`src/rtl/rat_path_pkg.sv`:
```
// Shared types for the maze-path collector: move directions, error codes,
// FSM states and the position-step helper used by the tracker.
package rat_path_pkg;

    // Equal bits move X, differing bits move Y (matches solver ldX/ldY split)
    typedef enum logic [1:0] {
        DIR_XP = 2'b00,
        DIR_YP = 2'b01,
        DIR_YM = 2'b10,
        DIR_XM = 2'b11
    } dir_e;

    typedef enum logic [1:0] {
        ERR_NONE     = 2'b00,
        ERR_OOB      = 2'b01,
        ERR_OVERFLOW = 2'b10,
        ERR_NOT_GOAL = 2'b11
    } err_e;

    typedef enum logic [2:0] {
        S_IDLE,
        S_COLLECT,
        S_CHECK,
        S_READY,
        S_ERROR
    } state_e;

    typedef struct packed {
        logic [31:0] x;
        logic [31:0] y;
        logic        oob;
    } pos_t;

    // One step from (x,y) in direction d on an n x n grid
    function automatic pos_t next_pos(input int x, input int y,
                                      input dir_e d, input int n);
        pos_t p;
        int   nx;
        int   ny;
        nx = x;
        ny = y;
        unique case (d)
            DIR_XP: nx = x + 1;
            DIR_XM: nx = x - 1;
            DIR_YP: ny = y + 1;
            DIR_YM: ny = y - 1;
        endcase
        p.x   = nx;
        p.y   = ny;
        p.oob = (nx < 0) || (nx > n - 1) || (ny < 0) || (ny > n - 1);
        return p;
    endfunction

endpackage

```
`src/rtl/rat_path_collector_if.sv`:
```
// Move stream (solver -> collector) and host readback port.
// master: solver/host side; slave: the collector.
interface rat_path_collector_if;
    logic       mv_valid;
    logic [1:0] mv_dir;
    logic       mv_last;
    logic       rd_en;
    logic       rd_valid;
    logic [1:0] rd_dir;
    logic       rd_empty;

    modport master (
        output mv_valid, mv_dir, mv_last, rd_en,
        input  rd_valid, rd_dir, rd_empty
    );

    modport slave (
        input  mv_valid, mv_dir, mv_last, rd_en,
        output rd_valid, rd_dir, rd_empty
    );
endinterface

```
`src/rtl/rat_move_buf.sv`:
```
// DEPTH x 2-bit move store with write/read pointers.
// Ports: clr_i clears pointers, wr_*/rd_* step pointers, rewind_i resets rd.
module rat_move_buf #(
    parameter int DEPTH = 64,
    parameter int PW    = $clog2(DEPTH) + 1
) (
    input  logic          clk,
    input  logic          rst_n,
    input  logic          clr_i,
    input  logic          wr_en_i,
    input  logic [1:0]    wr_dir_i,
    input  logic          rd_en_i,
    input  logic          rewind_i,
    output logic [1:0]    rd_dir_o,
    output logic [PW-1:0] count_o,
    output logic          empty_o,
    output logic          full_o
);
    localparam int AW = PW - 1;

    logic [1:0]    mem_q [DEPTH];
    logic [PW-1:0] wr_ptr_q, wr_ptr_d;
    logic [PW-1:0] rd_ptr_q, rd_ptr_d;

    always_comb begin
        wr_ptr_d = wr_ptr_q;
        rd_ptr_d = rd_ptr_q;
        if (clr_i) begin
            wr_ptr_d = '0;
            rd_ptr_d = '0;
        end else begin
            if (wr_en_i)
                wr_ptr_d = wr_ptr_q + PW'(1);
            if (rewind_i)
                rd_ptr_d = '0;
            else if (rd_en_i)
                rd_ptr_d = rd_ptr_q + PW'(1);
        end
    end

    always_ff @(posedge clk or negedge rst_n) begin
        if (!rst_n) begin
            wr_ptr_q <= '0;
            rd_ptr_q <= '0;
        end else begin
            wr_ptr_q <= wr_ptr_d;
            rd_ptr_q <= rd_ptr_d;
        end
    end

    // Contents are don't-care after reset, so no reset on the array
    always_ff @(posedge clk) begin
        if (wr_en_i && !clr_i)
            mem_q[wr_ptr_q[AW-1:0]] <= wr_dir_i;
    end

    assign rd_dir_o = mem_q[rd_ptr_q[AW-1:0]];
    assign count_o  = wr_ptr_q;
    assign empty_o  = (rd_ptr_q == wr_ptr_q);
    assign full_o   = (wr_ptr_q == PW'(DEPTH));

endmodule

```
`src/rtl/rat_path_collector.sv`:
```
// Captures the solver's replayed path, tracks position from (0,0), checks
// bounds/goal, then serves moves to a host. Optional: RAT_PATH_REPLAY_EN.
// Ports: clk, rst (async low), start_rx, [replay], io (move/read bus),
//        path_len, cur_x, cur_y, busy, ready, err, err_code.
module rat_path_collector
    import rat_path_pkg::*;
#(
    parameter int N     = 16,
    parameter int DEPTH = 64,
    parameter int CW    = $clog2(N),
    parameter int PW    = $clog2(DEPTH) + 1
) (
    input  logic          clk,
    input  logic          rst,
    input  logic          start_rx,
`ifdef RAT_PATH_REPLAY_EN
    input  logic          replay,
`endif
    rat_path_collector_if.slave io,
    output logic [PW-1:0] path_len,
    output logic [CW-1:0] cur_x,
    output logic [CW-1:0] cur_y,
    output logic          busy,
    output logic          ready,
    output logic          err,
    output logic [1:0]    err_code
);

    state_e        state_q;
    err_e          err_code_q;
    logic [CW-1:0] cur_x_q, cur_x_d;
    logic [CW-1:0] cur_y_q, cur_y_d;
    logic          rd_valid_q;
    logic [1:0]    rd_dir_q;

    pos_t          np;
    logic          oob;
    logic          replay_w;
    logic          in_collect;
    logic          in_ready;
    logic          wr_en;
    logic          rd_go;
    logic          rewind;
    logic [1:0]    buf_dir;
    logic [PW-1:0] count;
    logic          empty;
    logic          full;

`ifdef RAT_PATH_REPLAY_EN
    assign replay_w = replay;
`else
    assign replay_w = 1'b0;
`endif

    // Coordinates that do not fit the register are also out of range
    always_comb begin
        np      = next_pos(int'(cur_x_q), int'(cur_y_q),
                           dir_e'(io.mv_dir), N);
        oob     = np.oob || (|np.x[31:CW]) || (|np.y[31:CW]);
        cur_x_d = np.x[CW-1:0];
        cur_y_d = np.y[CW-1:0];
    end

    // start_rx overrides everything, so it gates all buffer activity
    assign in_collect = (state_q == S_COLLECT) && !start_rx;
    assign in_ready   = (state_q == S_READY) && !start_rx;
    assign wr_en      = in_collect && io.mv_valid && !full && !oob;
    assign rewind     = in_ready && replay_w;
    assign rd_go      = in_ready && io.rd_en && !empty && !replay_w;

    rat_move_buf #(
        .DEPTH (DEPTH),
        .PW    (PW)
    ) u_buf (
        .clk      (clk),
        .rst_n    (rst),
        .clr_i    (start_rx),
        .wr_en_i  (wr_en),
        .wr_dir_i (io.mv_dir),
        .rd_en_i  (rd_go),
        .rewind_i (rewind),
        .rd_dir_o (buf_dir),
        .count_o  (count),
        .empty_o  (empty),
        .full_o   (full)
    );

    always_ff @(posedge clk or negedge rst) begin
        if (!rst) begin
            state_q    <= S_IDLE;
            err_code_q <= ERR_NONE;
            cur_x_q    <= '0;
            cur_y_q    <= '0;
            rd_valid_q <= 1'b0;
            rd_dir_q   <= '0;
        end else begin
            rd_valid_q <= rd_go;
            if (rd_go)
                rd_dir_q <= buf_dir;
            if (start_rx) begin
                state_q    <= S_COLLECT;
                err_code_q <= ERR_NONE;
                cur_x_q    <= '0;
                cur_y_q    <= '0;
            end else begin
                unique case (state_q)
                    S_COLLECT: begin
                        if (io.mv_valid && full) begin
                            state_q    <= S_ERROR;
                            err_code_q <= ERR_OVERFLOW;
                        end else if (io.mv_valid && oob) begin
                            state_q    <= S_ERROR;
                            err_code_q <= ERR_OOB;
                        end else begin
                            if (io.mv_valid) begin
                                cur_x_q <= cur_x_d;
                                cur_y_q <= cur_y_d;
                            end
                            if (io.mv_last)
                                state_q <= S_CHECK;
                        end
                    end
                    S_CHECK: begin
                        if (cur_x_q == CW'(N - 1) &&
                            cur_y_q == CW'(N - 1) &&
                            count != '0) begin
                            state_q <= S_READY;
                        end else begin
                            state_q    <= S_ERROR;
                            err_code_q <= ERR_NOT_GOAL;
                        end
                    end
                    default: ;
                endcase
            end
        end
    end

    assign busy        = (state_q == S_COLLECT) || (state_q == S_CHECK);
    assign ready       = (state_q == S_READY);
    assign err         = (state_q == S_ERROR);
    assign err_code    = err_code_q;
    assign path_len    = count;
    assign cur_x       = cur_x_q;
    assign cur_y       = cur_y_q;
    assign io.rd_valid = rd_valid_q;
    assign io.rd_dir   = rd_dir_q;
    assign io.rd_empty = (state_q == S_READY) && empty;

endmodule
```
`src/flat_wrapper.sv`:
```
// flat-port wrapper written by rule: the top's interface ports become plain ports
module rat_path_collector_flat import rat_path_pkg::*;
#(
    parameter int N     = 16,
    parameter int DEPTH = 64,
    parameter int CW    = $clog2(N),
    parameter int PW    = $clog2(DEPTH) + 1
)
  (clk, rst, start_rx, path_len, cur_x, cur_y, busy, ready, err, err_code, io_mv_valid, io_mv_dir, io_mv_last, io_rd_en, io_rd_valid, io_rd_dir, io_rd_empty);
  rat_path_collector_if io_i ();
  input  logic clk;
  input  logic rst;
  input  logic start_rx;
  output logic [PW-1:0] path_len;
  output logic [CW-1:0] cur_x;
  output logic [CW-1:0] cur_y;
  output logic busy;
  output logic ready;
  output logic err;
  output logic [1:0] err_code;
  input wire logic [$bits(io_i.mv_valid)-1:0] io_mv_valid;
  input wire logic [$bits(io_i.mv_dir)-1:0] io_mv_dir;
  input wire logic [$bits(io_i.mv_last)-1:0] io_mv_last;
  input wire logic [$bits(io_i.rd_en)-1:0] io_rd_en;
  output wire logic [$bits(io_i.rd_valid)-1:0] io_rd_valid;
  output wire logic [$bits(io_i.rd_dir)-1:0] io_rd_dir;
  output wire logic [$bits(io_i.rd_empty)-1:0] io_rd_empty;
  assign io_i.mv_valid = io_mv_valid;
  assign io_i.mv_dir = io_mv_dir;
  assign io_i.mv_last = io_mv_last;
  assign io_i.rd_en = io_rd_en;
  assign io_rd_valid = io_i.rd_valid;
  assign io_rd_dir = io_i.rd_dir;
  assign io_rd_empty = io_i.rd_empty;
  rat_path_collector #(.N(N), .DEPTH(DEPTH), .CW(CW), .PW(PW)) u_core (.clk(clk), .rst(rst), .start_rx(start_rx), .io(io_i), .path_len(path_len), .cur_x(cur_x), .cur_y(cur_y), .busy(busy), .ready(ready), .err(err), .err_code(err_code));
endmodule
```
`config.mk`:
```
export PLATFORM = ihp-sg13g2
export DESIGN_NAME = rat_path_collector_flat
export DESIGN_NICKNAME = d
export VERILOG_FILES = /design/src/rtl/rat_path_pkg.sv /design/src/rtl/rat_path_collector_if.sv /design/src/rtl/rat_move_buf.sv /design/src/rtl/rat_path_collector.sv /design/src/flat_wrapper.sv
export SDC_FILE = /design/constraint.sdc
export NUM_CORES = 1
export LEC_CHECK = 0
export BUFFER_PORTS_ARGS = -buffer_cell sg13g2_buf_2
export CAP_MARGIN = 20
export CORE_UTILIZATION = 50
export DETAILED_ROUTE_END_ITERATION = 16
export GPL_TIMING_DRIVEN = 0
export MAX_ROUTING_LAYER = Metal4
export PLACE_DENSITY_LB_ADDON = 0.1
export SKIP_LAST_GASP = 1
export SYNTH_ARGS = -nofsm -noshare
export SYNTH_HDL_FRONTEND = slang
export SYNTH_HIERARCHICAL = 1
export SYNTH_SLANG_ARGS = --single-unit
```
`constraint.sdc`:
```
create_clock -name clk -period 3.39 [get_ports clk]
set_input_delay 0.339 -clock clk [delete_from_list [all_inputs] [get_ports clk]]
set_output_delay 0.339 -clock clk [all_outputs]
set_load 0.02 [all_outputs]
```
* Yosys cells after proc, flatten, opt, wreduce, memory -nomap -nowiden
Memory sizes are Yosys's and may differ from the RTL's. A register that Yosys moved wholly into a read port is not among the register bits.
Cells that the tools add are included.
** Storage, ports and cells
- Bits in registers :: 28
- Bits in writable memories :: 128
- Logic and storage cells :: 99
- Bits of input ports :: 8
- Memories :: 1
- Output and inout port bits :: 24
** Memory list
- u_core.u_buf.mem_q :: words 64, width 2, rd ports 1, clocked after Yosys merged registers in 1, write ports 1, RTL line rat_move_buf.sv:21 : logic [1:0] mem_q [DEPTH];
** Operators by class
- Multiplexer cells :: 29
- Equal/unequal tests :: 16
- $lt $le $gt $ge :: 4
- Reduce and logical (&&, ||, !) cells :: 36
- Add/sub/neg operators :: 6
** Operators by type and width (count)
- case mux 32 bit (2 select lines) :: 2
- > comparator 32 x 5 -> 1 bit (second input constant) :: 2
- less-than comparator 32 x 1 -> 1 bit (second input constant) :: 2
- OR reduction 28 bit :: 2
- two-way mux 4 bit :: 10
- two-way mux 7 bit :: 4
- two-way mux 3 bit :: 5
- adder 7 x 1 -> 7 bit (second input constant) :: 2
- logical AND 1 bit :: 13
- adder 4 x 1 -> 5 bit (second input constant) :: 2
- subtractor 4 x 1 -> 5 bit (second input constant) :: 2
- equality test 4 bit (second input constant) :: 2
- two-way mux 2 bit :: 4
- nonzero test 2 bit :: 4
- equality test 7 bit :: 1
- equality test 7 bit (second input constant) :: 1
- nonzero test 7 bit :: 1
- equality test 3 x 2 -> 1 bit (second input constant) :: 2
- logical OR 1 bit :: 6
- case mux 3 bit (2 select lines) :: 1
- logical NOT 1 bit :: 5
- inequality test 5 bit (second input constant) :: 1
- equality test 2 bit (second input constant) :: 2
- inequality test 2 bit (second input constant) :: 2
- other kinds (12) :: 13

* Depth between registers and ports, before layout
Gate-level depths: netlist of run 1.
- Depth after elaboration :: 13
- Depth in mapped cells :: 15
- Gate-level depth less buffers :: 12

* Modules after synthesis
The synthesis of run 1 kept the hierarchy.
** By module, submodules not included
- rat_move_buf :: seq. area each 6956.4 um^2, area an instance 12953.0 um^2, cells an instance 563, times used 1
- rat_path_collector :: seq. area each 783.8 um^2, area an instance 1876.0 um^2, cells an instance 119, times used 1

* Worst setup path after synthesis of run 1
OpenSTA, ideal clock, no wires.
- Kind :: reg-to-reg
- Start point :: register u_core.u_buf.wr_ptr_q[3] (netlist: u_core/u_buf/count_o[3])
- End point :: memory u_core.u_buf.mem_q[25][0]
- Setup slack :: 1.335 ns
- Cell stages (with the launch flop) :: 15
- Buffers on the path :: 3
- Library setup time :: 0.122 ns
- Period minus slack after synthesis :: 2.055 ns
- Required time :: 3.268 ns
- Arrival time :: 1.933 ns
- Cells stage by stage :: dfrbpq_1 -> buf_4 -> inv_2 -> nand2_2 -> nor4_1 -> nor3_2 -> nand4_1 -> buf_4 -> nor2_1 -> and2_1 -> buf_4 -> nor2b_1 -> nand2_2 -> nor2_1 -> mux2_1
** Between the ends
- Word-level cells in the longest chain between the ends :: 7
** Ends and longest elaborated chain
- start, declared :: RTL line rat_move_buf.sv:22 : logic [PW-1:0] wr_ptr_q, wr_ptr_d;
- start signal, assigned :: RTL line rat_move_buf.sv:46 : wr_ptr_q <= wr_ptr_d;
- equality test 7 bit :: RTL line rat_move_buf.sv:60 : assign full_o = (wr_ptr_q == PW'(DEPTH));
- named net u_core.full :: RTL line rat_path_collector.sv:47 : logic full;
- logical NOT 1 bit :: RTL line rat_path_collector.sv:67 : assign wr_en = in_collect && io.mv_valid && !full && !oob;
- logical AND 1 bit (2 in a row) :: RTL line rat_path_collector.sv:67
- named net u_core.wr_en :: RTL line rat_path_collector.sv:41 : logic wr_en;
- logical AND 1 bit :: RTL line rat_move_buf.sv:53 : if (wr_en_i && !clr_i)
- two-way mux 1 bit :: RTL line rat_move_buf.sv:53
- two-way mux 1 bit (not written as such) :: RTL line rat_move_buf.sv:54 : mem_q[wr_ptr_q[AW-1:0]] <= wr_dir_i;
- end, declared :: RTL line rat_move_buf.sv:21
The timed path passes the listed nets, and every way through them passes these cells.

* Worst setup path in the final report of run 1
- Start point :: register u_core.u_buf.wr_ptr_q[4] (netlist: u_core/u_buf/count_o[4])
- End point :: memory u_core.u_buf.mem_q[10][0]
The elaborated chain is that of the path after synthesis.

==> results.toml, run 1 <==
[synthesis]
yosys-top-cells-area = "dfrbpq_1, mux2_1, mux4_1"
yosysSeqAreaShare_pct = 52.20
synth_comb_area_leader = "multiplexers"
synthCells = 682
synth.distinct_cells = 43
synth.top_cell.area_share_pct = 52.20
yosys.area.top_type = "dfrbpq_1"
ys_ff_latch = 158
synthSimpleGateAreaFrac_pct = 13.47
syn_area_um2 = 14830
yosysWarnings = 5
yosys-mux-area-fraction_pct = 25.05
synth_xor_area_share_pct = 2.056
synth_compound_area_share_pct = 2.728
postSynthAreaPerCell_um2 = 21.74

[routing]
viasPerCell = 6.163
wl_metal2_um = 15020
highest_layer = "Metal4"
dr.pass1.iters = 5
route.metal4.wl_um = 1250
dr_total_vias = 5744
drt_wl_total_um = 29430
antenna_left = 0
wl_per_cell_um = 31.58
drcViolationCount = 0
drtIter0Drc = 355
wl_metal3_um = 13170

[cts]
cts.sinks = 158
cts_root_buf = "buf_8"
clkLatencyLatePin_ns = 0.37
cts_buffers = 49
cts_setup_buffers = 0
cts_resized = 0
cts_tree = "built"
ctsHoldBuffers = 0
cts_buffer_depth = 3
h-tree-depth = 5
path_clk_slew_ns = 0.03

[worst_setup_path]
critPathKind = "reg2reg"
cp-end-kind = "flip-flop"
crit_chain = "buf_8 > buf_1 > nor2_1 > nand2_2 > nor4_1 > nor3_2 > nand4_1 > buf_4 > buf_1 > nor2_1 > nor2b_1 > nor2b_1 > nand2_2 > nor2_1 > mux2_1"
cp_max_fo = 8
cpMaxStageDelayCell = "nand4_1"
required_ns = 3.64
cp-start-kind = "flip-flop"
max_stage_delay_ns = 0.30
worst_path_most_repeated_cell = "nor2_1"
cp.arrival_ns = 3.19

[final_layout]
n_fill_cell = 1426
antenna_cells = 0
post-route-cell-area_um2 = 17840
syn_to_final_growth_pct = 20.32
finalNonFillerCells = 932
drive_gt1_share_pct = 13.41
nets = 940

[outcome]
violations = "fanout limit"
status = "complete, but fails checks"

[flow_run]
maxCapViolations = 0

[timing]
setup_viol = 0
grt_setup_unrepaired = "false"
fin_crit_ns = 2.939
clock.fmax_mhz = 340.3
final.setup.tns_ns = 0
slew_headroom_pct = 81.85
drv_fanout = 1
holdWs_ns = 0.08300
layout_setup_ws_ns = 0.4515
post-route-period-util_pct = 86.68
clock_skew_ns = 0.005199
tightest_slew_ns = 0.4551
slew_viol_final = 0
hold_viol_final = 0

[placement]
numPortBuffers = 30
dp.cells = 881
placed_area_um2 = 16330
hpwl_um = 21650
routabilityCongestion = 0.5432
place_ws_ns = 0.4896

[die]
ioPinCount = 32
initial_core_util_pct = 50.73
dieArea_um2 = 42940
die-width_um = 207.2
fp-row-count = 45
coreArea_um2 = 29230
die_height_um = 207.2
num_tap_cells = 0

[global_routing]
grt_usage_pct = 12.78
grt_first_pass_wirelength_um = 44090
grt_pass1_vias = 6008
antenna_found_initial = 0
overflow = 0
grt_max_degree = 17

[power]
power.density_nw_per_um2 = 274.2
ir_drop_uv = 3068
power_leakage_uw = 0.8306

[min_path]
worstHoldPathType = "in2reg"
critical path: cells and delay by family, from the launching register on:
| family | cells | cell delay [ns] |
|---|---|---|
| buffers and inverters | 4 | 0.62 |
| DFF | 1 | 0.21 |
| muxes | 1 | 0.20 |
| and+or+nand+nor | 10 | 1.79 |
through the flow:
| stage | power (uW) | utilization, % |
|---|---|---|
| after global placement | 2865 | 54.82 |
| after CTS | 4903 | 61.04 |
| after detailed placement | 2881 | 55.86 |
| after global routing | 5012 | 61.04 |
| final | 4892 | 61.04 |
| after floorplan | 2795 | - |
cell usage after synthesis, drive strengths merged:
cell type    instances
a221oi               4
nand3               15
tiehi                1
or3                  6
nand3b               2
mux2               150
dlygate4sd2          2
tielo                1
xor2                 8
nand2b              12
mux4                26
or4                  3
nor4                10
a21o                 1
and3                 1
dfrbpq             158
nand4                8
a22oi                3
and4                 1
nor2                98
xnor2               13
nand2               28
or2                 13
a21oi               15
nor3                14
and2                 5
buf                 44
inv                 10
o21ai               17
nor2b               13
routing by layer:
| metal | vias to the layer above | global-route usage [%] |
|---|---|---|
| Metal1 | 2947 | - |
| Metal2 | 2639 | 22.29 |
| Metal3 | 158 | 14.92 |
| Metal4 | 0 | 0.5281 |
| Metal5 | - | - |
worst paths after layout:
path                                           from                        end  slack, ns  cells past startpoint
max                         u_core/u_buf/count_o[4]  u_core/u_buf/mem_q[10][0]       0.45                     15
min                                        start_rx    u_core/u_buf/count_o[2]       0.08                      2
max reg2reg                 u_core/u_buf/count_o[4]  u_core/u_buf/mem_q[10][0]       0.45                     15
min reg2reg                u_core/u_buf/mem_q[2][1]   u_core/u_buf/mem_q[2][1]       0.31                      1
max in group asynchronous                       rst   u_core/u_buf/rd_ptr_q[1]       2.83                      3
min in group asynchronous                       rst            u_core/cur_y[0]       0.49                      3
cell type report:
class	instances	area, um2	area share (%)
clock buffers	49	1504	8.430
tie cells	129	936.2	5.247
plain buffers	46	596.9	3.346
multi-input cells	466	6421	35.99
clock inverters	2	10.89	0.06101
inverters	10	56.25	0.3152
flip-flops and latches	158	7740	43.38
repair buffers	72	577.0	3.234
placed cells by master (no fill, tap or decap), types with 2 or more instances in the layout:
master,synthesis,routed
dfrbpq_1,158,158
mux2_1,149,149
tiehi,1,128
nor2_1,97,97
buf_1,19,61
buf_8,7,40
buf_2,5,35
mux4_1,26,26
nand2_1,20,20
buf_16,1,17
o21ai_1,17,17
nand3_1,15,15
or2_1,13,13
a21oi_1,13,13
nor3_1,13,13
xnor2_1,13,13
buf_4,12,12
nor2b_1,12,12
inv_1,9,11
nor4_1,10,10
nand2b_1,10,10
nand4_1,8,8
nand2_2,8,8
xor2_1,8,8
and2_1,5,5
a221oi_1,4,4
or3_2,4,4
a22oi_1,3,3
or4_1,3,3
dlygate4sd2_1,2,2
nand2b_2,2,2
or3_1,2,2
nand3b_1,2,2
a21oi_2,2,2
logic make-up (layout without fill, tap and decap cells):
family	Yosys count	in the layout
multiplexers	176	176
XOR/XNOR	21	21
AO/OA/AOI/OAI	40	40
AND/OR/NAND/NOR	229	229
other	2	129
buffers and inverters	56	179
flip-flops	158	158
report_power, final:
group	switching (uW)	internal, uW
registers	24.9	2590
clock network	627	1400
logic	146	108
total	798	4090
flip-flops by register name (all words and copies together), names as in the netlist:
name	flops
u_core/cur_y	4
u_core/io.rd_dir	2
u_core/u_buf/mem_q	128
u_core/err_code	2
u_core/u_buf/count_o	7
u_core/u_buf/rd_ptr_q	7
u_core/cur_x	4
u_core/io.rd_valid	1
u_core/state_q	3
No activity file was read; power rests on OpenSTA's default activity.
==> run 2, diff against run 1 <==
--- a/config.mk
+++ b/config.mk
@@ -7,7 +7,7 @@
 export LEC_CHECK = 0
 export BUFFER_PORTS_ARGS = -buffer_cell sg13g2_buf_2
 export CAP_MARGIN = 20
-export CORE_UTILIZATION = 50
+export CORE_UTILIZATION = 35
 export DETAILED_ROUTE_END_ITERATION = 16
 export GPL_TIMING_DRIVEN = 0
 export MAX_ROUTING_LAYER = Metal4
==> results.toml, run 2 (synthesis results as in run 1) <==
[worst_setup_path]
max_stage_delay_ns = 0.32
cp_max_fo = 8
required_ns = 3.64
cp-start-kind = "flip-flop"
crit_buf_inv = 5
cp-end-kind = "flip-flop"
cp.arrival_ns = 3.34
critPathKind = "reg2reg"
crit_chain = "buf_8 > buf_1 > nor2_1 > nand2_2 > nor4_1 > nor3_2 > nand4_1 > buf_4 > buf_1 > nor2_1 > and2_1 > buf_4 > nor2b_1 > nand2_2 > nor2_1 > mux2_1"
cpMaxStageDelayCell = "nand4_1"
worst_path_most_repeated_cell = "nor2_1"
crit_family = "simple AND/OR/NAND/NOR gates"

[placement]
dp.cells = 881
numPortBuffers = 30
routabilityCongestion = 0.5421
hpwl_um = 23460

[cts]
path_clk_slew_ns = 0.03
ctsHoldBuffers = 0
cts_resized = 0
cts_tree = "built"
cts_buffer_depth = 3
cts_buffers = 49
cts_root_buf = "buf_8"
cts.sinks = 158
cts_setup_buffers = 0
clkLatencyLatePin_ns = 0.37
h-tree-depth = 5

[outcome]
violations = "fanout limit"
status = "complete, but fails checks"

[global_routing]
grt_max_degree = 17
grt_usage_pct = 10.23
grt_first_pass_wirelength_um = 47380
overflow = 0
grt_pass1_vias = 6215
antenna_found_initial = 0

[timing]
slew_headroom_pct = 80.29
tightest_slew_ns = 0.4942
hold_viol_final = 0
fin_crit_ns = 3.093
setup_viol = 0
final.setup.tns_ns = 0
clock.fmax_mhz = 323.3
grt_setup_unrepaired = "false"
post-route-period-util_pct = 91.24
drv_fanout = 1
slew_viol_final = 0
clock_skew_ns = 0.004160

[final_layout]
finalNonFillerCells = 932
drive_gt1_share_pct = 13.41
nets = 940
mostFrequentLayoutCell = "dfrbpq_1"
antenna_cells = 0
final_cell_mix = "dfrbpq_1, mux2_1, tiehi"
largest_register_ffs = 128
syn_to_final_growth_pct = 20.32

[power]
power.density_nw_per_um2 = 274.9
ir_drop_uv = 8868
power_leakage_uw = 1.606

[routing]
drcViolationCount = 0
wl_per_cell_um = 33.89
route.metal4.wl_um = 652
drt_wl_total_um = 31580
dr.pass1.iters = 5
wl_metal2_um = 16310
viasPerCell = 6.097
drtIter0Drc = 314
antenna_left = 0
wl_metal3_um = 14620
dr_total_vias = 5682

[flow_run]
maxCapViolations = 0

[min_path]
worstHoldPathType = "in2reg"

[die]
die_height_um = 240.8
initial_core_util_pct = 35.36
fp-row-count = 54
ioPinCount = 32
num_tap_cells = 0
dieArea_um2 = 58000
coreArea_um2 = 41930
die-width_um = 240.8
run 2: final timing paths:
| check | from | endpoint | slack (ns) | cells after the start |
|---|---|---|---|---|
| max in group asynchronous | rst | u_core/u_buf/rd_ptr_q[6] | 2.52 | 4 |
| hold reg to reg | u_core/err_code[0] | u_core/err_code[0] | 0.31 | 2 |
| hold / removal | start_rx | u_core/u_buf/count_o[4] | 0.08 | 2 |
| min in group asynchronous | rst | u_core/cur_y[2] | 0.28 | 2 |
| setup / recovery | u_core/u_buf/count_o[4] | u_core/u_buf/mem_q[9][1] | 0.30 | 16 |
| setup reg to reg | u_core/u_buf/count_o[4] | u_core/u_buf/mem_q[9][1] | 0.30 | 16 |
run 2: layout make-up:
type / count / area, um2
fillers: 2503 / 24090
flip-flops and latches: 158 / 7740
multi-input cells: 466 / 6421
clock buffers: 49 / 1504
tie cells: 129 / 936.2
plain buffers: 46 / 596.9
repair buffers: 72 / 577.0
inverters: 10 / 56.25
clock inverters: 2 / 10.89
run 2: routing by layer:
layer | up-vias | track usage, % | share of wire, %
Metal1 | 2948 | - | -
Metal2 | 2609 | 17.67 | 52
Metal3 | 125 | 12.31 | 46
Metal4 | 0 | 0.1055 | 2.1
Metal5 | - | - | 0
run 2: metrics by stage:
stage	cell area [um2]	hold slack [ns]	worst slack [ns]	power, uW	util (%)
global placement	16020	0.3029	0.6920	2872	38.21
finish	17840	0.08103	0.2970	4905	42.55
floorplan	15750	0.2985	1.335	2795	-
global route	17840	0.04733	0.009456	5047	42.55
CTS	17840	0.05993	0.2741	4932	42.55
detailed placement	16330	0.3061	0.3050	2888	38.94
run 2: power breakdown:
group          total [uW]  switching, uW  internal, uW
clock                2040            637          1400
sequential           2610           24.3          2590
combinational         257            149           108
total                4910            810          4090
==> run 3, diff against run 2 <==
==> constraint.sdc (replaced) <==
create_clock -name clk -period 2.9 [get_ports clk]
set_input_delay 0.29 -clock clk [delete_from_list [all_inputs] [get_ports clk]]
set_output_delay 0.29 -clock clk [all_outputs]
set_load 0.02 [all_outputs]
==> results.toml, run 3 (synthesis results as in run 1) <==
[outcome]
status = "complete, but fails checks"
violations = "fanout limit"

[worst_setup_path]
timing.rr.start = "u_core/u_buf/rd_ptr_q[2]"
reg2reg_depth = 16
max_stage_delay_ns = 0.32
crit_chain = "buf_4 > buf_1 > buf_8 > buf_1 > buf_2 > xnor2_1 > nand4_1 > nor4_1 > and2_1 > buf_2"
r2r_end = "u_core/u_buf/rd_ptr_q[6]"
cpMaxStageDelayCell = "buf_1"
startpoint = "u_core/u_buf/rd_ptr_q[2]"
cp.arrival_ns = 2.39
required_ns = 2.61
crit_buf_inv = 6
crit_family = "buffers and inverters"
crit_path_end = "io_rd_empty"
cp-start-kind = "flip-flop"
critical_path_depth = 10
cp_max_fo = 8
reg2reg_slack_ns = 0.25
critPathKind = "reg2out"
cp-end-kind = "output port"

[timing]
slew_viol_final = 0
grt_setup_unrepaired = "false"
drv_fanout = 1
fin_crit_ns = 2.678
setup_viol = 0
slew_headroom_pct = 80.59
holdWs_ns = 0.1608
hold_viol_final = 0
tightest_slew_ns = 0.4867
post-route-period-util_pct = 92.35
clock.fmax_mhz = 373.4
clock_skew_ns = 0.005045

[global_routing]
grt_usage_pct = 10.28
overflow = 0
grt_pass1_vias = 6265
antenna_found_initial = 0
grt_max_degree = 17
grt_first_pass_wirelength_um = 47710

[routing]
drt_wl_total_um = 31840
antenna_left = 0
wl_metal2_um = 16410
drtIter0Drc = 349
wl_per_cell_um = 33.73
drcViolationCount = 0
dr_total_vias = 5711
wl_metal3_um = 14730
dr.pass1.iters = 4
route.metal4.wl_um = 694
viasPerCell = 6.050

[die]
dieArea_um2 = 58000
ioPinCount = 32
num_tap_cells = 0
die_height_um = 240.8
coreArea_um2 = 41930
fp-row-count = 54
die-width_um = 240.8
initial_core_util_pct = 35.36

[cts]
path_clk_slew_ns = 0.03
cts_buffer_depth = 3
cts_root_buf = "buf_8"
cts.sinks = 158
h-tree-depth = 5
cts_buffers = 49
cts_tree = "built"
clkLatencyLatePin_ns = 0.37

[power]
power_leakage_uw = 1.598
ir_drop_uv = 10620
power_uw = 5737
power.density_nw_per_um2 = 318.6

[final_layout]
fin_util_pct = 42.94
syn_to_final_growth_pct = 21.44
mostFrequentLayoutCell = "dfrbpq_1"
multi_input_area_um2 = 6432
largest_register_ffs = 128
nets = 952
n_fill_cell = 2494
drive_gt1_share_pct = 14.41
seqCellArea_um2 = 7740
antenna_cells = 0
final_cell_mix = "dfrbpq_1, mux2_1, tiehi"

[placement]
hpwl_um = 23460
numPortBuffers = 30
routabilityCongestion = 0.5421

[min_path]
worstHoldPathType = "in2reg"

[flow_run]
maxCapViolations = 0
[run 3: cell count changes in the layout (fill, tap and decap cells not counted), sizes merged]
cell,delta
buf,+11
dlygate4sd3,+1
[run 3: how the worst min path moves through the flow]
stage,cells past startpoint,endpoint,start,slack (ns)
floorplan,1,u_core/u_buf/mem_q[41][0],u_core/u_buf/mem_q[41][0],0.30
global placement,2,u_core/err_code[0],u_core/err_code[0],0.30
finish,3,u_core/cur_x[0],start_rx,0.16
global route,3,u_core/cur_x[0],start_rx,0.14
detailed placement,2,u_core/err_code[0],u_core/err_code[0],0.31
CTS,2,u_core/u_buf/count_o[2],start_rx,0.01
[run 3: metrics by stage]
step / worst slack, ns / instance area [um2] / cells / TNS [ns]
finish: 0.2217 / 18010 / 944 / 0
global route: 0.01099 / 18010 / 944 / 0
CTS: 0.1099 / 17980 / 943 / 0
detailed placement: -0.1850 / 16330 / 881 / -7.592
global placement: 0.2020 / 16020 / 839 / 0
floorplan: 0.8452 / 15750 / 809 / 0
[run 3: final cells by class]
type / instances / share of cell area [%]
Tie cell: 129 / 5.199
Inverter: 10 / 0.3123
Multi-Input combinational cell: 466 / 35.72
Buffer: 46 / 3.315
Timing Repair Buffer: 84 / 4.060
Clock buffer: 49 / 8.353
Clock inverter: 2 / 0.06045
Sequential cell: 158 / 42.98
[run 3: worst min-delay path: stages]
cell and delay [ns]:
buf_4 0.07, nor2b_1 0.03, mux2_1 0.10
[run 3: power breakdown]
group | switching (uW) | internal [uW]
Combinational | 176 | 129
Sequential | 28.6 | 3020
Clock | 743 | 1640
Total | 947 | 4790
[run 3: per-layer routing]
layer	GRT usage (%)	share of wire, %
Metal3	12.34	46
Metal2	17.83	52
Metal5	-	0
Metal4	0.1055	2.2
[run 3: timing repair]
item / 4_1_cts / 5_1_grt
pin swaps: 3 / 0
endpoints found under the hold margin: 0 / 2
setup endpoints to repair: 82 / 110
hold buffers: 0 / 1
resized for setup: 0 / 3
setup buffers: 11 / 0
